This design was run with modified .lib files in place of the original ASAP7 PDK's. Gate delays, capacitances and power were changed (see the excerpt below), so these are not the results of the original ASAP7. The PDK's .lef, .gds and wire RC files are unchanged.

File: config.mk
export PLATFORM = asap7
export DESIGN_NAME = rvm_muldiv_iter
export DESIGN_NICKNAME = d
export VERILOG_FILES = /design/src/rtl/rvm_muldiv_iter.sv
export SDC_FILE = /design/constraint.sdc
export NUM_CORES = 1
export LEC_CHECK = 0
export BUFFER_PORTS_ARGS = -buffer_cell BUFx4_ASAP7_75t_R
export CORE_ASPECT_RATIO = 0.75
export CORE_UTILIZATION = 35
export CORNER = TC
export DETAILED_ROUTE_END_ITERATION = 8
export SLEW_MARGIN = 10
export SYNTH_ARGS = -nofsm -noshare
export SYNTH_HDL_FRONTEND = slang
export SYNTH_SLANG_ARGS = --single-unit
export TC_NLDM_LIB_FILES = /design/modified/asap7sc7p5t_AO_RVT_TT_nldm_211120.lib /design/modified/asap7sc7p5t_INVBUF_RVT_TT_nldm_220122.lib /design/modified/asap7sc7p5t_OA_RVT_TT_nldm_211120.lib /design/modified/asap7sc7p5t_SIMPLE_RVT_TT_nldm_211120.lib /design/modified/asap7sc7p5t_SEQ_RVT_TT_nldm_220123.lib
File: constraint.sdc
# times in ps, capacitances in fF
create_clock -name clk_i -period 785 [get_ports clk_i]
set_input_delay 39.25 -clock clk_i [delete_from_list [all_inputs] [get_ports clk_i]]
set_output_delay 39.25 -clock clk_i [all_outputs]
set_load 5 [all_outputs]
File: src/rtl/rvm_muldiv_iter.sv
// Iterative RISC-V M-extension unit: MUL/MULH/MULHSU/MULHU/DIV/DIVU/REM/REMU.
// Define MULDIV_HW_MULTIPLY_EN to compute multiplies with one combinational multiplier in PREP.
module rvm_muldiv_iter #(
  parameter int XLEN      = 32,
  parameter int STEP_BITS = 1
) (
  input  logic            clk_i,
  input  logic            reset_ni,
  input  logic            flush_i,
  input  logic            valid_i,
  output logic            ready_o,
  input  logic [2:0]      operation_i,
  input  logic [XLEN-1:0] operand1_i,
  input  logic [XLEN-1:0] operand2_i,
  output logic            valid_o,
  input  logic            ready_i,
  output logic [XLEN-1:0] result_o,
  output logic            div_zero_o
);

  localparam int N     = XLEN / STEP_BITS;
  localparam int CNT_W = (N > 1) ? $clog2(N) : 1;

  typedef enum logic [2:0] {S_IDLE, S_PREP, S_CALC, S_FIX, S_DONE} state_t;

  state_t              state_reg, state_next;
  logic [2:0]          op_reg;
  logic [XLEN-1:0]     a_reg, b_reg;
  logic [2*XLEN-1:0]   acc_reg;
  logic [CNT_W-1:0]    cnt_reg;
  logic                neg_q_reg, neg_r_reg, special_reg, dz_reg;
  logic [XLEN-1:0]     result_reg;
  logic                div_zero_reg;

  // Operand decode, evaluated in PREP from the latched request
  logic            is_div, op1_signed, op2_signed, neg_a, neg_b;
  logic [XLEN-1:0] abs_a, abs_b, special_val;
  logic            div_by_zero, overflow, special, skip_calc;

  assign is_div     = op_reg[2];
  assign op1_signed = op_reg[2] ? ~op_reg[0] : (op_reg[1:0] == 2'b01 || op_reg[1:0] == 2'b10);
  assign op2_signed = op_reg[2] ? ~op_reg[0] : (op_reg[1:0] == 2'b01);
  assign neg_a      = op1_signed & a_reg[XLEN-1];
  assign neg_b      = op2_signed & b_reg[XLEN-1];
  assign abs_a      = neg_a ? -a_reg : a_reg;
  assign abs_b      = neg_b ? -b_reg : b_reg;
  assign div_by_zero = is_div & (b_reg == '0);
  assign overflow    = is_div & ~op_reg[0] & (a_reg == {1'b1, {(XLEN-1){1'b0}}}) & (&b_reg);
  assign special     = div_by_zero | overflow;

  always_comb begin
    special_val = '0;
    if (div_by_zero)
      special_val = op_reg[1] ? a_reg : '1;
    else if (overflow)
      special_val = op_reg[1] ? '0 : a_reg;
  end

  // Restoring division: acc holds {remainder, dividend/quotient}, b_reg the divisor
  logic [2*XLEN-1:0] div_chain [STEP_BITS+1];
  assign div_chain[0] = acc_reg;

  genvar gi;
  generate
    for (gi = 0; gi < STEP_BITS; gi++) begin : g_div
      logic [XLEN:0] shifted, diff;
      assign shifted = {div_chain[gi][2*XLEN-1:XLEN], div_chain[gi][XLEN-1]};
      assign diff    = shifted - {1'b0, b_reg};
      assign div_chain[gi+1] = diff[XLEN]
          ? {shifted[XLEN-1:0], div_chain[gi][XLEN-2:0], 1'b0}
          : {diff[XLEN-1:0],    div_chain[gi][XLEN-2:0], 1'b1};
    end
  endgenerate

  logic [2*XLEN-1:0] step_next;

`ifdef MULDIV_HW_MULTIPLY_EN
  logic [2*XLEN-1:0] hw_prod;
  assign hw_prod   = (2*XLEN)'(abs_a) * (2*XLEN)'(abs_b);
  assign step_next = div_chain[STEP_BITS];
  assign skip_calc = special | ~is_div;
`else
  // Shift-add: multiplier in the low half shifts out as the product grows in from the top
  logic [2*XLEN-1:0] mul_chain [STEP_BITS+1];
  assign mul_chain[0] = acc_reg;
  generate
    for (gi = 0; gi < STEP_BITS; gi++) begin : g_mul
      logic [XLEN:0] sum;
      assign sum = {1'b0, mul_chain[gi][2*XLEN-1:XLEN]} +
                   (mul_chain[gi][0] ? {1'b0, b_reg} : {(XLEN+1){1'b0}});
      assign mul_chain[gi+1] = {sum, mul_chain[gi][XLEN-1:1]};
    end
  endgenerate
  assign step_next = is_div ? div_chain[STEP_BITS] : mul_chain[STEP_BITS];
  assign skip_calc = special;
`endif

  // Sign fix-up and result selection
  logic [2*XLEN-1:0] prod_fixed;
  logic [XLEN-1:0]   quot_fixed, rem_fixed, fix_result;

  assign prod_fixed = neg_q_reg ? -acc_reg : acc_reg;
  assign quot_fixed = neg_q_reg ? -acc_reg[XLEN-1:0] : acc_reg[XLEN-1:0];
  assign rem_fixed  = neg_r_reg ? -acc_reg[2*XLEN-1:XLEN] : acc_reg[2*XLEN-1:XLEN];

  always_comb begin
    fix_result = '0;
    if (special_reg)
      fix_result = acc_reg[XLEN-1:0];
    else if (is_div)
      fix_result = op_reg[1] ? rem_fixed : quot_fixed;
    else if (op_reg[1:0] == 2'b00)
      fix_result = prod_fixed[XLEN-1:0];
    else
      fix_result = prod_fixed[2*XLEN-1:XLEN];
  end

  // State register
  always_ff @(posedge clk_i or negedge reset_ni) begin
    if (!reset_ni)
      state_reg <= S_IDLE;
    else
      state_reg <= state_next;
  end

  // Next-state logic
  always_comb begin
    state_next = state_reg;
    if (flush_i)
      state_next = S_IDLE;
    else begin
      case (state_reg)
        S_IDLE: if (valid_i) state_next = S_PREP;
        S_PREP: state_next = skip_calc ? S_FIX : S_CALC;
        S_CALC: if (cnt_reg == CNT_W'(N-1)) state_next = S_FIX;
        S_FIX:  state_next = S_DONE;
        S_DONE: if (ready_i) state_next = S_IDLE;
        default: state_next = S_IDLE;
      endcase
    end
  end

  // Outputs
  always_comb begin
    ready_o    = (state_reg == S_IDLE);
    valid_o    = (state_reg == S_DONE);
    result_o   = result_reg;
    div_zero_o = div_zero_reg;
  end

  // Datapath
  always_ff @(posedge clk_i or negedge reset_ni) begin
    if (!reset_ni) begin
      op_reg       <= '0;
      a_reg        <= '0;
      b_reg        <= '0;
      acc_reg      <= '0;
      cnt_reg      <= '0;
      neg_q_reg    <= 1'b0;
      neg_r_reg    <= 1'b0;
      special_reg  <= 1'b0;
      dz_reg       <= 1'b0;
      result_reg   <= '0;
      div_zero_reg <= 1'b0;
    end else if (flush_i) begin
      div_zero_reg <= 1'b0;
    end else begin
      case (state_reg)
        S_IDLE: begin
          if (valid_i) begin
            op_reg <= operation_i;
            a_reg  <= operand1_i;
            b_reg  <= operand2_i;
          end
        end
        S_PREP: begin
          b_reg       <= abs_b;
          neg_q_reg   <= neg_a ^ neg_b;
          neg_r_reg   <= neg_a;
          special_reg <= special;
          dz_reg      <= div_by_zero;
          cnt_reg     <= '0;
          if (special)
            acc_reg <= {{XLEN{1'b0}}, special_val};
`ifdef MULDIV_HW_MULTIPLY_EN
          else if (!is_div)
            acc_reg <= hw_prod;
`endif
          else
            acc_reg <= {{XLEN{1'b0}}, abs_a};
        end
        S_CALC: begin
          acc_reg <= step_next;
          cnt_reg <= cnt_reg + CNT_W'(1);
        end
        S_FIX: begin
          result_reg   <= fix_result;
          div_zero_reg <= dz_reg;
        end
        default: ;
      endcase
    end
  end

endmodule
File: asap7_excerpts/config.mk
# Some lines of asap7/config.mk
# The design's config.mk overrides what is set with ?=.
export DONT_USE_CELLS          = *x1p*_ASAP7* *xp*_ASAP7*
export DONT_USE_CELLS          += SDF* ICG*
export PLACE_DENSITY ?= 0.60
export MIN_ROUTING_LAYER       ?= M2
export MIN_CLK_ROUTING_LAYER   ?= M4
export MAX_ROUTING_LAYER       ?= M7
File: asap7_excerpts/tech.lef
# Some lines of asap7/lef/asap7_tech_1x_201209.lef
LAYER M1
  TYPE ROUTING ;
  DIRECTION VERTICAL ;
  PITCH 0.036 ;
  WIDTH 0.018 ;
END M1
LAYER M2
  TYPE ROUTING ;
  DIRECTION HORIZONTAL ;
  WIDTH 0.018 ;
  PITCH 0.045 0.036 ;
END M2
LAYER M3
  TYPE ROUTING ;
  DIRECTION VERTICAL ;
  PITCH 0.036 ;
  WIDTH 0.018 ;
END M3
LAYER M4
  TYPE ROUTING ;
  DIRECTION HORIZONTAL ;
  PITCH 0.048 ;
  WIDTH 0.024 ;
END M4
LAYER M5
  TYPE ROUTING ;
  DIRECTION VERTICAL ;
  PITCH 0.048 ;
  WIDTH 0.024 ;
END M5
LAYER M6
  TYPE ROUTING ;
  DIRECTION HORIZONTAL ;
  PITCH 0.064 ;
  WIDTH 0.032 ;
END M6
LAYER M7
  TYPE ROUTING ;
  DIRECTION VERTICAL ;
  PITCH 0.064 ;
  WIDTH 0.032 ;
  TYPE ROUTING ;
  DIRECTION VERTICAL ;
END M7
# Some lines of asap7/lef/asap7sc7p5t_28_R_1x_220121a.lef
SITE asap7sc7p5t
  CLASS CORE ;
  SIZE 0.054 BY 0.270 ;
END asap7sc7p5t
File: asap7_excerpts/setRC.tcl
# Some lines of asap7/setRC.tcl
# Resistance in kohm and capacitance in fF, per um of wire. Final timing uses extracted values instead.
set_layer_rc -layer M2 -resistance 4.62311E-02 -capacitance 1.84542E-01
set_layer_rc -layer M3 -resistance 3.63251E-02 -capacitance 1.53955E-01
set_layer_rc -layer M4 -resistance 2.03083E-02 -capacitance 1.89434E-01
set_layer_rc -layer M5 -resistance 1.93005E-02 -capacitance 1.71593E-01
set_layer_rc -layer M6 -resistance 1.18619E-02 -capacitance 1.76146E-01
set_layer_rc -layer M7 -resistance 1.25311E-02 -capacitance 1.47030E-01
set_wire_rc -signal -resistance 3.23151E-02 -capacitance 1.73323E-01
set_wire_rc -clock -resistance 5.13971E-02 -capacitance 1.44549E-01
File: asap7_excerpts/modified/cells.lib
/* Modified .lib (not the original ASAP7 values) */
/* An excerpt, not the whole library; the values are the modified ones that the flow read. Cells:
   for some kinds of gate, the type with the most total area after synthesis (run 1). Some cells of
   the worst setup path after layout (run 1) are included. Some of that path's arcs have their delay
   table, with only the index points near the path's slews and loads. Where several tables fit an
   arc's edges, the slowest sets its delay; tables that set no delay on this path are left out.
   Further tables are examples, with their first few index points only. All files have the units and
   conditions of the first. Other cells, attributes and tables are omitted. */
/* /design/modified/asap7sc7p5t_AO_RVT_TT_nldm_211120.lib (modified) */
library (asap7sc7p5t_AO_RVT_TT_nldm_211120) {
  delay_model : table_lookup;
  capacitive_load_unit (1,ff);
  leakage_power_unit : "1pW";
  time_unit : "1ps";
  voltage_unit : "1V";
  nom_voltage : 0.7;
  lu_table_template (delay_template_7x7_x1) {
    variable_1 : input_net_transition;
    variable_2 : total_output_net_capacitance;
  }
  power_lut_template (power_template_7x7_x1) {
    variable_1 : input_transition_time;
    variable_2 : total_output_net_capacitance;
  }
  cell (AO211x2_ASAP7_75t_R) {
    area : 0.23328;
    pin (Y) {
      direction : output;
      function : "(A1 * A2) + (B) + (C)";
      timing () {
        related_pin : "C";
        timing_sense : positive_unate;
        timing_type : combinational;
        when : "(A1 * !A2 * !B)";
        cell_rise (delay_template_7x7_x1) {
          index_1 ("20, 40, 80");
          index_2 ("1.44, 2.88");
          values ( \
            "40.5014, 46.0725", \
            "50.0015, 55.5878", \
            "63.4763, 69.4859" \
          );
        }
      }
    }
    pin (A1) {
      direction : input;
      capacitance : 0.877512;
    }
    pin (A2) {
      direction : input;
      capacitance : 0.826818;
    }
    pin (B) {
      direction : input;
      capacitance : 0.79553;
    }
    pin (C) {
      direction : input;
      capacitance : 0.834073;
    }
  }
  cell (AO21x1_ASAP7_75t_R) {
    area : 0.08748;
    leakage_power () {
      value : 93.4264;
    }
    pin (Y) {
      direction : output;
      function : "(A1 * A2) + (B)";
      internal_power () {
        related_pin : "B";
        when : "(!A1 * !A2)";
        rise_power (power_template_7x7_x1) {
          index_1 ("5, 10");
          index_2 ("0.72, 1.44");
          values ( \
            "0.0646861, 0.0672806", \
            "0.0620237, 0.0644717" \
          );
        }
      }
    }
    pin (A1) {
      direction : input;
      capacitance : 0.539344;
    }
    pin (A2) {
      direction : input;
      capacitance : 0.552919;
    }
    pin (B) {
      direction : input;
      capacitance : 0.553615;
    }
  }
}
/* /design/modified/asap7sc7p5t_INVBUF_RVT_TT_nldm_220122.lib (modified) */
library (asap7sc7p5t_INVBUF_RVT_TT_nldm_211120) {
  lu_table_template (delay_template_7x7_x1) {
    variable_1 : input_net_transition;
    variable_2 : total_output_net_capacitance;
  }
  cell (BUFx2_ASAP7_75t_R) {
    area : 0.0729;
    leakage_power () {
      value : 133.697;
    }
    pin (Y) {
      direction : output;
      function : "A";
    }
    pin (A) {
      direction : input;
      capacitance : 0.55565;
    }
  }
  cell (BUFx6f_ASAP7_75t_R) {
    area : 0.1458;
    pin (Y) {
      direction : output;
      function : "A";
      timing () {
        related_pin : "A";
        timing_sense : positive_unate;
        timing_type : combinational;
        cell_rise (delay_template_7x7_x1) {
          index_1 ("20, 40, 80");
          index_2 ("46.08, 92.16");
          values ( \
            "67.1702, 108.761", \
            "74.1604, 115.835", \
            "83.6586, 125.258" \
          );
        }
      }
    }
    pin (A) {
      direction : input;
      capacitance : 1.25098;
    }
  }
  cell (INVx1_ASAP7_75t_R) {
    area : 0.04374;
    leakage_power () {
      value : 74.6918;
    }
    pin (Y) {
      direction : output;
      function : "!A";
      timing () {
        related_pin : "A";
        timing_sense : negative_unate;
        timing_type : combinational;
        cell_rise (delay_template_7x7_x1) {
          index_1 ("5, 10");
          index_2 ("0.72, 1.44, 2.88");
          values ( \
            "10.4989, 14.9587, 23.6748", \
            "13.223, 17.6562, 26.3156" \
          );
        }
      }
    }
    pin (A) {
      direction : input;
      capacitance : 0.607529;
    }
  }
}
/* /design/modified/asap7sc7p5t_OA_RVT_TT_nldm_211120.lib (modified) */
library (asap7sc7p5t_OA_RVT_TT_nldm_211120) {
  lu_table_template (delay_template_7x7_x1) {
    variable_1 : input_net_transition;
    variable_2 : total_output_net_capacitance;
  }
  cell (OA21x2_ASAP7_75t_R) {
    area : 0.10206;
    leakage_power () {
      value : 174.266;
    }
    pin (Y) {
      direction : output;
      function : "(A1 * B) + (A2 * B)";
    }
    pin (A1) {
      direction : input;
      capacitance : 0.599059;
    }
    pin (A2) {
      direction : input;
      capacitance : 0.631682;
    }
    pin (B) {
      direction : input;
      capacitance : 0.618466;
    }
  }
  cell (OAI22x1_ASAP7_75t_R) {
    area : 0.1458;
    pin (Y) {
      direction : output;
      function : "(!A1 * !A2) + (!B1 * !B2)";
      timing () {
        related_pin : "A2";
        timing_sense : negative_unate;
        timing_type : combinational;
        when : "(!A1 * B1 * !B2)";
        cell_rise (delay_template_7x7_x1) {
          index_1 ("10, 20, 40");
          index_2 ("0.72, 1.44");
          values ( \
            "12.2544, 15.432", \
            "15.4182, 18.7283", \
            "19.7821, 24.2789" \
          );
        }
      }
    }
    pin (A1) {
      direction : input;
      capacitance : 1.15589;
    }
    pin (A2) {
      direction : input;
      capacitance : 1.30486;
    }
    pin (B1) {
      direction : input;
      capacitance : 1.05705;
    }
    pin (B2) {
      direction : input;
      capacitance : 1.21153;
    }
  }
}
/* /design/modified/asap7sc7p5t_SIMPLE_RVT_TT_nldm_211120.lib (modified) */
library (asap7sc7p5t_SIMPLE_RVT_TT_nldm_211120) {
  lu_table_template (delay_template_7x7_x1) {
    variable_1 : input_net_transition;
    variable_2 : total_output_net_capacitance;
  }
  power_lut_template (power_template_7x7_x1) {
    variable_1 : input_transition_time;
    variable_2 : total_output_net_capacitance;
  }
  cell (AND2x2_ASAP7_75t_R) {
    area : 0.08748;
    leakage_power () {
      value : 115.335;
    }
    pin (Y) {
      direction : output;
      function : "(A * B)";
      timing () {
        related_pin : "A";
        timing_sense : positive_unate;
        timing_type : combinational;
        cell_rise (delay_template_7x7_x1) {
          index_1 ("5, 10");
          index_2 ("1.44, 2.88, 5.76");
          values ( \
            "19.2292, 22.775, 28.9356", \
            "20.4278, 23.963, 30.1472" \
          );
        }
      }
    }
    pin (A) {
      direction : input;
      capacitance : 0.521992;
    }
    pin (B) {
      direction : input;
      capacitance : 0.568428;
    }
  }
  cell (MAJx2_ASAP7_75t_R) {
    area : 0.13122;
    leakage_power () {
      value : 153.38;
    }
    pin (Y) {
      direction : output;
      function : "(A * B) + (A * C) + (B * C)";
      timing () {
        related_pin : "A";
        timing_sense : positive_unate;
        timing_type : combinational;
        cell_rise (delay_template_7x7_x1) {
          index_1 ("5, 10, 20");
          index_2 ("1.44, 2.88, 5.76");
          values ( \
            "23.1149, 27.2166, 34.1809", \
            "24.6884, 28.7819, 35.7458", \
            "28.1387, 32.2162, 39.1793" \
          );
        }
      }
    }
    pin (A) {
      direction : input;
      capacitance : 0.669332;
    }
    pin (B) {
      direction : input;
      capacitance : 1.26304;
    }
    pin (C) {
      direction : input;
      capacitance : 1.07409;
    }
  }
  cell (NAND2x1_ASAP7_75t_R) {
    area : 0.08748;
    leakage_power () {
      value : 67.5143;
    }
    pin (Y) {
      direction : output;
      function : "(!A) + (!B)";
    }
    pin (A) {
      direction : input;
      capacitance : 1.24763;
    }
    pin (B) {
      direction : input;
      capacitance : 1.24782;
    }
  }
  cell (NAND3x1_ASAP7_75t_R) {
    area : 0.16038;
    pin (Y) {
      direction : output;
      function : "(!A) + (!B) + (!C)";
      timing () {
        related_pin : "A";
        timing_sense : negative_unate;
        timing_type : combinational;
        cell_fall (delay_template_7x7_x1) {
          index_1 ("40, 80");
          index_2 ("2.88, 5.76");
          values ( \
            "22.3797, 31.5917", \
            "28.4407, 40.7743" \
          );
        }
      }
    }
    pin (A) {
      direction : input;
      capacitance : 1.62991;
    }
    pin (B) {
      direction : input;
      capacitance : 1.58802;
    }
    pin (C) {
      direction : input;
      capacitance : 1.52208;
    }
  }
  cell (NOR2x1_ASAP7_75t_R) {
    area : 0.08748;
    leakage_power () {
      value : 103.399;
    }
    pin (Y) {
      direction : output;
      function : "(!A * !B)";
      timing () {
        related_pin : "B";
        timing_sense : negative_unate;
        timing_type : combinational;
        cell_fall (delay_template_7x7_x1) {
          index_1 ("20, 40, 80, 160, 320");
          index_2 ("0.72, 1.44, 2.88");
          values ( \
            "17.64, 22.3995, 29.9992", \
            "23.0702, 29.5573, 39.5685", \
            "30.4845, 39.2004, 53.0076", \
            "40.7326, 52.6256, 71.4105", \
            "54.9122, 71.0973, 96.1648" \
          );
        }
      }
    }
    pin (A) {
      direction : input;
      capacitance : 1.13154;
    }
    pin (B) {
      direction : input;
      capacitance : 1.14941;
    }
  }
  cell (OR3x1_ASAP7_75t_R) {
    area : 0.08748;
    leakage_power () {
      value : 76.0656;
    }
    pin (Y) {
      direction : output;
      function : "(A) + (B) + (C)";
      timing () {
        related_pin : "A";
        timing_sense : positive_unate;
        timing_type : combinational;
        cell_rise (delay_template_7x7_x1) {
          index_1 ("5, 10");
          index_2 ("0.72, 1.44, 2.88");
          values ( \
            "15.4335, 18.9834, 25.7296", \
            "17.3773, 20.9205, 27.6774" \
          );
        }
      }
    }
    pin (A) {
      direction : input;
      capacitance : 0.603339;
    }
    pin (B) {
      direction : input;
      capacitance : 0.564123;
    }
    pin (C) {
      direction : input;
      capacitance : 0.564415;
    }
  }
  cell (TIEHIx1_ASAP7_75t_R) {
    area : 0.04374;
    leakage_power () {
      value : 1.25387;
    }
    pin (H) {
      direction : output;
      function : "1";
    }
  }
  cell (XNOR2x2_ASAP7_75t_R) {
    area : 0.16038;
    leakage_power () {
      value : 196.326;
    }
    pin (Y) {
      direction : output;
      function : "(A * B) + (!A * !B)";
      timing () {
        related_pin : "B";
        timing_sense : negative_unate;
        timing_type : combinational;
        when : "!A";
        cell_rise (delay_template_7x7_x1) {
          index_1 ("40, 80");
          index_2 ("2.88, 5.76, 11.52");
          values ( \
            "53.2626, 61.0714, 76.0861", \
            "62.1604, 69.9195, 84.8877" \
          );
        }
      }
      internal_power () {
        related_pin : "B";
        when : "!A";
        rise_power (power_template_7x7_x1) {
          index_1 ("5, 10, 20");
          index_2 ("1.44, 2.88");
          values ( \
            "0.303608, 0.308468", \
            "0.301154, 0.305812", \
            "0.297539, 0.302197" \
          );
        }
      }
    }
    pin (A) {
      direction : input;
      capacitance : 1.245;
    }
    pin (B) {
      direction : input;
      capacitance : 1.20365;
    }
  }
}
/* /design/modified/asap7sc7p5t_SEQ_RVT_TT_nldm_220123.lib (modified) */
library (asap7sc7p5t_SEQ_RVT_TT_nldm_220123) {
  lu_table_template (delay_template_7x7) {
    variable_1 : input_net_transition;
    variable_2 : total_output_net_capacitance;
  }
  power_lut_template (passive_power_template_7x1) {
    variable_1 : input_transition_time;
  }
  cell (DFFASRHQNx1_ASAP7_75t_R) {
    area : 0.37908;
    leakage_power () {
      value : 236.615;
    }
    pin (QN) {
      direction : output;
      function : "IQN";
      timing () {
        related_pin : "CLK";
        timing_sense : non_unate;
        timing_type : rising_edge;
        cell_rise (delay_template_7x7) {
          index_1 ("20, 40");
          index_2 ("5.76, 11.52");
          values ( \
            "144.819, 186.613", \
            "154.413, 196.166" \
          );
        }
      }
    }
    pin (CLK) {
      direction : input;
      capacitance : 0.573995;
      internal_power () {
        when : "(!D * !RESETN * !SETN * !QN)";
        rise_power (passive_power_template_7x1) {
          index_1 ("5, 10");
          values ( \
            "0.226962, 0.224492" \
          );
        }
      }
    }
    pin (D) {
      direction : input;
      capacitance : 0.696482;
    }
    pin (RESETN) {
      direction : input;
      capacitance : 0.91734;
    }
    pin (SETN) {
      direction : input;
      capacitance : 1.33852;
    }
    ff (IQN,IQNN) {
      clear : "!SETN";
      clocked_on : "CLK";
      next_state : "!D";
      preset : "!RESETN";
    }
  }
}
The following results are with the modified .lib, not the original.
Use of the excerpt's cells after synthesis (run 1).
Instances and area: DFFASRHQNx1 (count 176, area 66.718 um^2); XNOR2x2 (count 198, area 31.755 um^2); AO21x1 (count 359, area 31.405 um^2); BUFx2 (count 222, area 16.184 um^2); AND2x2 (count 181, area 15.834 um^2); OR3x1 (count 127, area 11.110 um^2); OA21x2 (count 99, area 10.104 um^2); NOR2x1 (count 105, area 9.185 um^2); INVx1 (count 169, area 7.392 um^2); NAND2x1 (count 77, area 6.736 um^2); MAJx2 (count 28, area 3.674 um^2); OAI22x1 (count 23, area 3.353 um^2); BUFx6f (count 5, area 0.729 um^2); AO211x2 (count 3, area 0.700 um^2); NAND3x1 (count 2, area 0.321 um^2); TIEHIx1 (count 1, area 0.044 um^2); types not in the excerpt (31) (count 751, area 87.597 um^2); all cells (count 2526, area 302.841 um^2).

Worst setup path after layout (run 1), arc by arc. With extracted wires. A load is pins plus wire; the timer also models wire resistance, so a delay can differ from the table's value at that load.

Path type: flip-flop to flip-flop. Launch clock arrival: 120.2 ps.

Arc by arc: DFFASRHQNx1 (arc CLK->QN, edge in and out rise->rise, input wire delay 0.0 ps, input transition 23.1 ps, load capacitance 6.85 fF, arc delay 153.7 ps, arrival at the output 273.8 ps); BUFx3 (arc A->Y, edge in and out rise->rise, input wire delay 1.3 ps, input transition 128.3 ps, load capacitance 2.66 fF, arc delay 54.8 ps, arrival at the output 329.9 ps); BUFx6f (arc A->Y, edge in and out rise->rise, input wire delay 0.2 ps, input transition 21.3 ps, load capacitance 66.70 fF, arc delay 57.8 ps, arrival at the output 387.9 ps); NOR2x1 (arc B->Y, edge in and out rise->fall, input wire delay 51.2 ps, input transition 215.9 ps, load capacitance 1.25 fF, arc delay 55.4 ps, arrival at the output 494.6 ps); XNOR2x2 (arc B->Y, edge in and out fall->rise, input wire delay 0.1 ps, input transition 64.4 ps, load capacitance 5.44 fF, arc delay 65.4 ps, arrival at the output 560.0 ps); NAND3x1 (arc A->Y, edge in and out rise->fall, input wire delay 0.3 ps, input transition 40.6 ps, load capacitance 4.31 fF, arc delay 26.9 ps, arrival at the output 587.2 ps); AOI211x1 (arc B->Y, edge in and out fall->rise, input wire delay 0.3 ps, input transition 37.4 ps, load capacitance 1.41 fF, arc delay 37.8 ps, arrival at the output 625.3 ps); NOR2x1 (arc B->Y, edge in and out rise->fall, input wire delay 0.1 ps, input transition 49.4 ps, load capacitance 1.52 fF, arc delay 32.4 ps, arrival at the output 657.9 ps); OAI22x1 (arc A2->Y, edge in and out fall->rise, input wire delay 0.2 ps, input transition 39.5 ps, load capacitance 0.99 fF, arc delay 21.3 ps, arrival at the output 679.4 ps); AO211x2 (arc C->Y, edge in and out rise->rise, input wire delay 0.1 ps, input transition 55.2 ps, load capacitance 1.94 fF, arc delay 57.0 ps, arrival at the output 736.5 ps); XNOR2x2 (arc A->Y, edge in and out rise->fall, input wire delay 0.2 ps, input transition 24.3 ps, load capacitance 1.34 fF, arc delay 51.1 ps, arrival at the output 787.8 ps); NAND2x1 (arc B->Y, edge in and out fall->rise, input wire delay 0.1 ps, input transition 14.9 ps, load capacitance 0.66 fF, arc delay 11.2 ps, arrival at the output 799.1 ps); AO32x1 (arc A3->Y, edge in and out rise->rise, input wire delay 0.1 ps, input transition 39.3 ps, load capacitance 0.83 fF, arc delay 45.0 ps, arrival at the output 844.2 ps).

Arrival time: 844.3 ps. Data required time: 868.7 ps. Path slack: 24.4 ps.

The following results are with the modified .lib, not the original.
==> results of run 1 <==
==> worst max-delay path, stage by stage, from the launching register on <==
cell,delay (ps)
DFFASRHQNx1,154
BUFx3,55
BUFx6f,58
NOR2x1,55
XNOR2x2,65
NAND3x1,27
AOI211x1,38
NOR2x1,32
OAI22x1,21
AO211x2,57
XNOR2x2,51
NAND2x1,11
AO32x1,45
==> cell usage in the layout (no fill, tap or decap), types with 16 or more instances in the layout <==
master,instances
DFFASRHQNx1,176
XOR2x2,25
OAI22x1,23
AND2x2,181
OR4x1,29
INVx1,165
TIEHIx1,176
AND3x1,143
BUFx4,107
AO21x1,357
NAND2x1,77
BUFx2,159
NOR2x1,105
AO32x1,26
MAJx2,28
AO222x2,22
AO22x1,36
OR2x2,60
AOI21x1,36
OR5x1,16
AO221x1,28
OA21x2,99
XNOR2x2,198
OR3x1,127
AND4x1,62
OA211x2,80
OAI21x1,67
AOI211x1,19
BUFx3,154
AND5x1,26
BUFx16f,16
==> where the power goes <==
part,internal [W],leakage (nW),switching [W]
Combinational,0.000919,217,0.00143
Clock,0.000135,11.2,0.000149
Sequential,0.000350,24.4,0.000158
==> stage by stage <==
stage,power (W),utilization,std cells,TNS (ps)
finish,0.003143,0.4011,3158,0
global route,0.003250,0.4011,3158,0
CTS,0.003111,0.4004,3154,0
detailed placement,0.002798,0.3778,2966,0
global placement,0.002784,0.3778,2966,0
floorplan,0.002395,-,2701,-122.4
==> routing by layer <==
metal  vias to the layer above  wire length [um]  GRT usage  part of all wire
M7                           -                 0          0                 0
M6                           0                 3          0           0.00032
M3                        2110              4223     0.2043              0.45
M1                        9573                 -          -                 -
M4                         199              1257    0.03772              0.13
M5                           6               192    0.01957             0.021
M2                       14900              3667     0.2794              0.39
==> final cells by class <==
class / count / area (sq um) / area share
tie cells: 176 / 7.698 / 0.02230
multi-input cells: 1932 / 210.1 / 0.6085
flip-flops and latches: 176 / 66.72 / 0.1933
clock inverters: 12 / 2.377 / 0.006884
well taps: 236 / 6.882 / 0.01993
inverters: 176 / 7.946 / 0.02302
clock buffers: 19 / 5.511 / 0.01596
repair buffers: 431 / 38.02 / 0.1101
==> cells in the mapped netlist, types with 36 or more instances <==
cell	number
AO21x1	359
BUFx2	222
XNOR2x2	198
AND2x2	181
DFFASRHQNx1	176
INVx1	169
AND3x1	143
OR3x1	127
NOR2x1	105
OA21x2	99
OA211x2	80
NAND2x1	77
OAI21x1	67
AND4x1	62
OR2x2	60
AO22x1	36
AOI21x1	36
==> worst paths after layout <==
path	cells after the start	slack (ps)	end	startpoint
min reg2reg	1	97	result_o[24]$_DFFE_PN0P_	result_o[24]$_DFFE_PN0P_
max in group asynchronous	7	622	cnt_reg[3]$_DFFE_PN0P_	reset_ni
max reg2reg	12	24	acc_reg[62]$_DFFE_PN0P_	acc_reg[0]$_DFFE_PN0P_
min in group asynchronous	6	22	result_o[28]$_DFFE_PN0P_	reset_ni
min	4	6	b_reg[12]$_DFFE_PN0P_	operand2_i[12]
max	12	24	acc_reg[62]$_DFFE_PN0P_	acc_reg[0]$_DFFE_PN0P_
==> logic make-up (layout without fill, tap and decap cells) <==
group,count (synthesis),count (layout),synth area share
xor+xnor,236,236,0.1256
flops,176,176,0.2203
simple gates,832,832,0.2502
fa+ha+maj,30,30,0.01348
other cells,1,176,0.0001444
buf+inv,417,638,0.08594
compound gates,834,834,0.3043
==> what timing repair did <==
action                                  CTS  global route
hold endpoints to repair                137             6
hold buffers                            157             3
endpoints found under the setup margin    0             0
==> impl_metrics.csv, run 1 <==
group,metric,value,unit
timing,maxSlewHeadroom,0.2209,
power,p_per_area,9104,mW/mm^2
finish,fill_cells,4278,
cts,clockRootBuffer,"BUFx8",
synthesis,synth-seq-area-share,0.2203,
cts,clock_latency,124,ps
synthesis,yosys_most_used_dff,"DFFASRHQNx1",
cts,htree_levels,4,
cts,path_clk_slew,27,ps
synthesis,syn_area,302.8,sq um
cts,cts_sinks,176,
synthesis,yosys_warnings,1,
worst_setup_path,critPathMaxFanout,71,
status,status,"complete, no violations",
grt,grt_use_total,0.1104,
floorplan,die-area,988.1,sq um
finish,drive_gt1_frac,0.4097,
detailed_routing,via_count,26790,
worst_setup_path,crit_path_end_kind,"flop",
grt,first_global_vias,23010,
synthesis,synthArstFlopShare,1.000,
synthesis,netlist.area_leader.share,0.2203,
detailed_routing,route.detailed.drc,0,
detailed_routing,drt-initial-drc-count,685,
floorplan,coreArea,860.7,sq um
timing,fin_crit_sh,0.9689,
place,dp_slack,52.93,ps
timing,skew,12.15,ps
synthesis,ys_ff_latch,176,
timing,fmax,1315,MHz
timing,worstMarginPinSlew,249.3,ps
timing,worst_hold_slack,5.653,ps
floorplan,fp.dieH,27.47,um
place,hpwl,7064,um
worst_setup_path,critical_path_class,"flop to flop",
worst_setup_path,start_kind,"flop",
place,port_buffers,106,
synthesis,postSynthAreaPerCell,0.1199,sq um
timing,setup_viol_count_final,0,
finish,area_growth,14.00,%
synthesis,ys_types,47,
hold_path,hold_path_class,"primary input to flop",
detailed_routing,routed_wl,9344,um
finish,diodes,0,
synthesis,synthCells,2526,
finish,largest_reg_flops,64,
grt,grt_overflow,0,
cts,cts_buffers,17,
detailed_routing,drtPass1Iterations,6,
place,place_area,325.1,sq um
worst_setup_path,cp.required,869,ps
cts,cts_tree,"done",
timing,finalHoldViolations,0,
floorplan,io_pins,107,
finish,finish.instance_area,345.2,sq um
cts,cts_buffer_depth,2,
power,leakagePower,252.3,nW
cts,post-cts-setup-buffers,0,
floorplan,die-width,35.97,um
synthesis,synthTopCellsByArea,"DFFASRHQNx1, XNOR2x2, AO21x1",
finish,nets,2984,
power,ir_worst_vdd,0.002904,V
detailed_routing,routedWlPerCell,2.959,um
detailed_routing,via_per_inst,8.482,
run,drv_cap,0,
floorplan,num_rows,94,
worst_setup_path,arrival,844,ps
floorplan,initial_core_util,0.3519,
grt,grt_max_degree,79,
synthesis,yosys.area.top_type,"DFFASRHQNx1",
grt,grt_pass1_wl,13700,um
timing,maxSlewViolCount,0,
timing,rsz0062_at_grt,"false",
detailed_routing,ant_nets,0,
timing,layout_setup_ws,24.38,ps
place,routabilityCongestion,0.6205,
timing,fin_crit,760.6,ps
No activity file was read; power rests on OpenSTA's default activity.
==> inputs of run 2 (changes only) <==
Settings changed: ABC_AREA from default to 1.
The following results are with the modified .lib, not the original.
==> run 2 against run 1 <==
Effect of this change:
- the flow now finishes with violations (hold timing)
- cell count is 15% higher
- sequential share of layout area down 1.6 points
- register-to-register slack improved by 28 ps
- flip-flop and latch count did not move
- non-clock buffer count fell by 66
- hold slack worse by 13 ps
- critical path type unchanged
- highest routed layer unchanged
==> impl_metrics.csv, run 2 <==
group,metric,value,unit
status,status,"finished with violations",
status,violations,"hold timing",
synthesis,synthTopCellsByArea,"DFFASRHQNx1, OAI21x1, NAND2x1",
synthesis,synthCells,3017,
worst_setup_path,path_common_cell,"OAI21x1",
timing,fin_crit_sh,0.9338,
floorplan,initial_core_util,0.3536,
worst_setup_path,start_kind,"flop",
synthesis,yosys.area.top_type,"DFFASRHQNx1",
timing,maxSlewHeadroom,0.1560,
timing,setup_viol_count_final,0,
power,p_int,0.001370,W
synthesis,synthArstFlopShare,1.000,
cts,clock_latency,136,ps
synthesis,netlist.area_leader.share,0.1966,
timing,worstMarginPinSlew,270.1,ps
worst_setup_path,crit_family,"simple AND/OR/NAND/NOR gates",
cts,cts_sinks,176,
detailed_routing,wl_m2,4336,um
worst_setup_path,cpPeakStageDelay,163,ps
grt,grt_use_total,0.1121,
finish,fill_cells,4974,
place,port_buffers,106,
power,power.switching,0.002285,W
worst_setup_path,critical_path.slowest_cell,"DFFASRHQNx1",
cts,path_clk_slew,22,ps
floorplan,die-width,37.96,um
timing,finalSetupTns,0,ps
detailed_routing,via_count,28340,
worst_setup_path,critical_path_class,"flop to flop",
synthesis,syn_area,339.4,sq um
cts,cts_buffer_depth,2,
floorplan,io_pins,107,
finish,nets,3445,
timing,maxSlewViolCount,0,
detailed_routing,drtPass1Iterations,5,
synthesis,yosys_warnings,1,
timing,finalHoldViolations,4,
worst_setup_path,r2r_slack,52,ps
grt,grt_pass1_wl,15000,um
place,dp_slack,77.14,ps
worst_setup_path,reg2reg_depth,14,
finish,most-common-layout-cells,"OAI21x1, NAND2x1, AND2x2, INVx1, AND3x1",
cts,post-cts-setup-buffers,0,
worst_setup_path,cp_num_buf_inv,2,
finish,area_growth,10.89,%
synthesis,post_synth_xor_area_fraction,0.06830,
finish,largest_reg_flops,64,
detailed_routing,wl_m4,1600,um
finish,diodes,0,
detailed_routing,top_layer,"M6",
worst_setup_path,path_depth,14,
detailed_routing,route.detailed.drc,0,
detailed_routing,ant_nets,0,
grt,grt_max_degree,71,
place,routabilityCongestion,0.6531,
grt,grt_overflow,0,
worst_setup_path,critPathMaxFanout,34,
power,power,0.003655,W
synthesis,synth-seq-area-share,0.1966,
worst_setup_path,r2r-end,"acc_reg[61]$_DFFE_PN0P_",
cts,cts_buffers,17,
floorplan,die-area,0.001100,sq mm
floorplan,num_rows,99,
detailed_routing,drt-initial-drc-count,521,
place,hpwl,8252,um
finish,drive_gt1_frac,0.3351,
grt,first_global_vias,24100,
power,ir_worst_vdd,0.003083,V
synthesis,synth.most_common_cell,"OAI21x1",
power,leakagePower,274.4,nW
timing,worst_hold_slack,-7.358,ps
floorplan,coreArea,959.9,sq um
worst_setup_path,cp.required,863,ps
worst_setup_path,cp_cell_sequence,"INVx1, NAND2x1, OAI21x1, OAI21x1, INVx2, OAI21x1, AND2x4, OAI21x1, NAND3x2, NAND2x2, AND2x2, OAI21x1, AND2x2, OAI21x1",
timing,rsz0062_at_grt,"false",
worst_setup_path,crit_path_end_kind,"flop",
power,p_per_area,9710,mW/mm^2
synthesis,synth-compound-area-share,0.3043,
worst_setup_path,r2r-start,"b_reg[7]$_DFFE_PN0P_",
synthesis,synth_commonest_cells,"OAI21x1, NAND2x1, AND2x2, INVx1, AND3x1",
cts,htree_levels,4,
floorplan,fp.dieH,28.97,um
power,combPwrFrac,0.769,
run,drv_cap,0,
cts,clockRootBuffer,"BUFx8",
hold_path,hold_path_class,"primary input to async pin",
cts,cts_tree,"done",
synthesis,synth_fa_ha_area_frac,0.01009,
detailed_routing,via_per_inst,7.804,
detailed_routing,dr_wl_m3,4259,um
timing,layout_setup_ws,51.98,ps
synthesis,yosys.area_share.simple,0.3213,
synthesis,ys_ff_latch,176,
timing,fmax,1364,MHz
finish,final_common_cell,"OAI21x1",
power,p_clk_frac,0.077,
detailed_routing,routed_wl,10330,um
cts,cts_hold_buf,149,
timing,fin_crit,733.0,ps
synthesis,yosys_most_used_dff,"DFFASRHQNx1",
synthesis,postSynthAreaPerCell,0.1125,sq um
synthesis,synth_comb_area_leader,"simple AND/OR/NAND/NOR gates",
power,p_seq_frac,0.154,
synthesis,ys_types,46,
detailed_routing,routedWlPerCell,2.843,um
power,p_sw_frac,0.6252,
worst_setup_path,arrival,811,ps
timing,skew,29.41,ps
## run 2: cell count changes in the layout (fill, tap and decap cells not counted), sizes merged, moves of 57 or more
cell / delta
AOI21: +71
XOR2: +75
NAND2: +320
OAI21: +383
XNOR2: -167
AO21: -196
INV: +170
OR3: -68
AND3: +57
BUF: -67
OA211: -75
AND2: +179
## run 2: tightest hold or removal path, delay by kind of cell
| kind | cells | cell delay, ps |
|---|---|---|
| buf+inv | 5 | 151 |
## run 2: layer usage
| metal | global-route usage | vias to the layer above |
|---|---|---|
| M7 | 0 | - |
| M6 | 0 | 0 |
| M5 | 0.01187 | 4 |
| M4 | 0.05624 | 117 |
| M3 | 0.1882 | 1979 |
| M2 | 0.2969 | 15780 |
| M1 | - | 10460 |
## run 2: kinds of logic after synthesis
logic type | after synthesis
buffers and inverters | 550
DFF | 176
AOI/OAI and AO/OA | 932
xor gates and xnor gates | 144
and+or+nand+nor | 1189
adders and majority gates | 25
other | 1
## run 2: through the flow
| step | std cells | area, sq um | util |
|---|---|---|---|
| final | 3632 | 376.4 | 0.3921 |
| after global placement | 3438 | 356.4 | 0.3713 |
| after global routing | 3632 | 376.4 | 0.3921 |
| after CTS | 3619 | 375.4 | 0.3911 |
| after floorplan | 3192 | 347.1 | - |
| after detailed placement | 3438 | 356.4 | 0.3713 |
## run 2: worst max path at each step
stage	slack (ps)	from	endpoint
finish	52	b_reg[7]$_DFFE_PN0P_	acc_reg[61]$_DFFE_PN0P_
global placement	87	b_reg[7]$_DFFE_PN0P_	acc_reg[62]$_DFFE_PN0P_
CTS	68	b_reg[7]$_DFFE_PN0P_	acc_reg[62]$_DFFE_PN0P_
global route	34	b_reg[7]$_DFFE_PN0P_	acc_reg[62]$_DFFE_PN0P_
floorplan	177	acc_reg[32]$_DFFE_PN0P_	acc_reg[41]$_DFFE_PN0P_
detailed placement	77	b_reg[7]$_DFFE_PN0P_	acc_reg[61]$_DFFE_PN0P_
## run 2: final cells by class
type | instances | area [sq um] | area share
clock buffers | 18 | 5.409 | 0.01437
clock inverters | 14 | 2.639 | 0.007011
flip-flops and latches | 176 | 66.72 | 0.1773
tie cells | 176 | 7.698 | 0.02045
inverters | 345 | 15.86 | 0.04215
multi-input cells | 2290 | 239.0 | 0.6349
well taps | 248 | 7.232 | 0.01921
repair buffers | 365 | 31.87 | 0.08468
## run 2: power by group through the flow
stage,Sequential (W),Combinational (W),Clock [W]
final,0.000564,0.00281,0.000282
after floorplan,0.000447,0.00243,0
after detailed placement,0.000565,0.00276,0
after global routing,0.000572,0.00293,0.000294
after global placement,0.000564,0.00275,0
after CTS,0.000559,0.00278,0.000284
==> inputs of run 3 (changes only) <==
Settings changed: RECOVER_POWER from default to 50.
The following results are with the modified .lib, not the original.
==> run 3 against run 2 <==
Effect of this change:
- clock skew fell by 1.6 ps
- cell count is the same
- combinational power about the same
- largest power group unchanged
- critical path depth unchanged
- routed wire length about the same
- sequential power about the same
- the run ends with slew limit unresolved
- fmax rose by 0.12%
- setup slack improved by 0.88 ps
- critical path type unchanged
==> impl_metrics.csv, run 3 (synthesized netlist as in run 2, its figures left out) <==
group,metric,value,unit
status,status,"finished with violations",
status,violations,"slew limit",
floorplan,die-area,0.001100,sq mm
place,hpwl,8252,um
detailed_routing,route.detailed.drc,0,
floorplan,num_rows,99,
finish,diodes,0,
detailed_routing,via_count,28310,
finish,drive_gt1_frac,0.3351,
timing,maxSlewViolCount,179,
detailed_routing,wl_m4,1611,um
grt,grt_max_degree,71,
hold_path,hold_path_class,"primary input to flop",
worst_setup_path,r2r-end,"acc_reg[61]$_DFFE_PN0P_",
detailed_routing,ant_nets,0,
place,dp_slack,77.14,ps
cts,post-cts-setup-buffers,0,
timing,rsz0062_at_grt,"false",
detailed_routing,drt-initial-drc-count,547,
cts,cts_hold_buf,149,
timing,maxSlewHeadroom,-0.5823,
finish,fill_cells,4973,
grt,first_global_vias,24100,
worst_setup_path,critical_path_class,"flop to flop",
timing,finalHoldViolations,0,
cts,path_clk_slew,24,ps
timing,fin_crit_sh,0.9327,
worst_setup_path,start_kind,"flop",
detailed_routing,dr_wl_m3,4260,um
floorplan,initial_core_util,0.3536,
power,leakagePower,273.8,nW
hold_path,min_from,"operand1_i[16]",
hold_path,holdPathStages,5,
place,port_buffers,106,
timing,layout_setup_ws,52.86,ps
cts,cts_tree,"done",
finish,largest_reg_flops,64,
worst_setup_path,r2r-start,"b_reg[7]$_DFFE_PN0P_",
cts,cts_buffer_depth,2,
cts,clock_latency,135,ps
power,ir_worst_vdd,0.003078,V
worst_setup_path,cp.required,863,ps
worst_setup_path,arrival,810,ps
grt,grt_pass1_wl,15000,um
timing,fin_crit,732.1,ps
grt,grt_use_total,0.1121,
timing,worstMarginPinSlew,506.3,ps
timing,finalSetupTns,0,ps
cts,htree_levels,4,
timing,skew,27.85,ps
floorplan,die-width,37.96,um
worst_setup_path,critPathMaxFanout,34,
floorplan,io_pins,107,
grt,grt_overflow,0,
detailed_routing,via_per_inst,7.795,
finish,most-common-layout-cells,"OAI21x1, NAND2x1, AND2x2, INVx1, AND3x1",
worst_setup_path,path_common_cell,"OAI21x1",
cts,cts_buffers,17,
timing,setup_viol_count_final,0,
place,routabilityCongestion,0.6531,
cts,clockRootBuffer,"BUFx8",
floorplan,coreArea,959.9,sq um
detailed_routing,drtPass1Iterations,4,
finish,nets,3445,
run,drv_cap,0,
cts,cts_sinks,176,
worst_setup_path,reg2reg_depth,14,
finish,area_growth,10.79,%
timing,fmax,1366,MHz
floorplan,fp.dieH,28.97,um
worst_setup_path,critical_path.slowest_cell,"DFFASRHQNx1",
worst_setup_path,cpPeakStageDelay,163,ps
power,power,0.003654,W
worst_setup_path,crit_path_end_kind,"flop",
detailed_routing,routedWlPerCell,2.844,um
hold_path,holdPathEnd,"a_reg[16]$_DFFE_PN0P_",
power,p_per_area,9718,mW/mm^2
finish,final_common_cell,"OAI21x1",
detailed_routing,routed_wl,10330,um
worst_setup_path,r2r_slack,53,ps
worst_setup_path,cp_cell_sequence,"INVx1, NAND2x1, OAI21x1, OAI21x1, INVx2, OAI21x1, AND2x4, OAI21x1, NAND3x2, NAND2x2, AND2x2, OAI21x1, AND2x2, OAI21x1",
detailed_routing,wl_m2,4323,um
## run 3: critical path, delay by kind of cell (launching register included)
family	cells	cell delay, ps
simple gates	6	274
flops	1	163
compound gates	6	126
buf+inv	2	109
## run 3: worst max-delay path by stage
| stage | startpoint | endpoint | slack (ps) |
|---|---|---|---|
| detailed placement | b_reg[7]$_DFFE_PN0P_ | acc_reg[61]$_DFFE_PN0P_ | 77 |
| finish | b_reg[7]$_DFFE_PN0P_ | acc_reg[61]$_DFFE_PN0P_ | 53 |
| floorplan | acc_reg[32]$_DFFE_PN0P_ | acc_reg[41]$_DFFE_PN0P_ | 177 |
| CTS | b_reg[7]$_DFFE_PN0P_ | acc_reg[62]$_DFFE_PN0P_ | 68 |
| global route | b_reg[7]$_DFFE_PN0P_ | acc_reg[62]$_DFFE_PN0P_ | 34 |
| global placement | b_reg[7]$_DFFE_PN0P_ | acc_reg[62]$_DFFE_PN0P_ | 87 |
## run 3: report_power, final
| group | leakage (nW) | internal [W] | switching [W] |
|---|---|---|---|
| Sequential | 24.6 | 0.000357 | 0.000208 |
| Clock | 11.1 | 0.000134 | 0.000147 |
| Combinational | 238 | 0.000878 | 0.00193 |
| Total | 274 | 0.00137 | 0.00228 |
## run 3: per-stage QoR
stage          instances  instance area, sq um  utilization  hold WS (ps)
4_1_cts             3619                 375.4       0.3911         2.079
5_1_grt             3632                 376.0       0.3918         1.358
3_3_place_gp        3438                 356.4       0.3713         51.04
2_1_floorplan       3192                 347.1            -         2.850
3_5_place_dp        3438                 356.4       0.3713         50.93
6_report            3632                 376.0       0.3918         7.583
## run 3: layer usage
metal,track usage,share of wire,vias up
M2,0.2969,0.42,15800
M4,0.05624,0.16,113
M3,0.1882,0.41,1931
M6,0,0.00077,0
M5,0.01187,0.012,4
M1,-,-,10460
M7,0,0,-
## run 3: final cells by class
cell class                 instances  area [sq um]  area share
tie                              176         7.698     0.02047
sequential                       176         66.72      0.1774
clock buffer                      18         5.409     0.01438
multi-input combinational       2290         239.0      0.6355
clock inverter                    14         2.639    0.007018
inverter                         345         15.86     0.04219
timing repair buffer             365         31.52     0.08383
tap                              248         7.232     0.01923
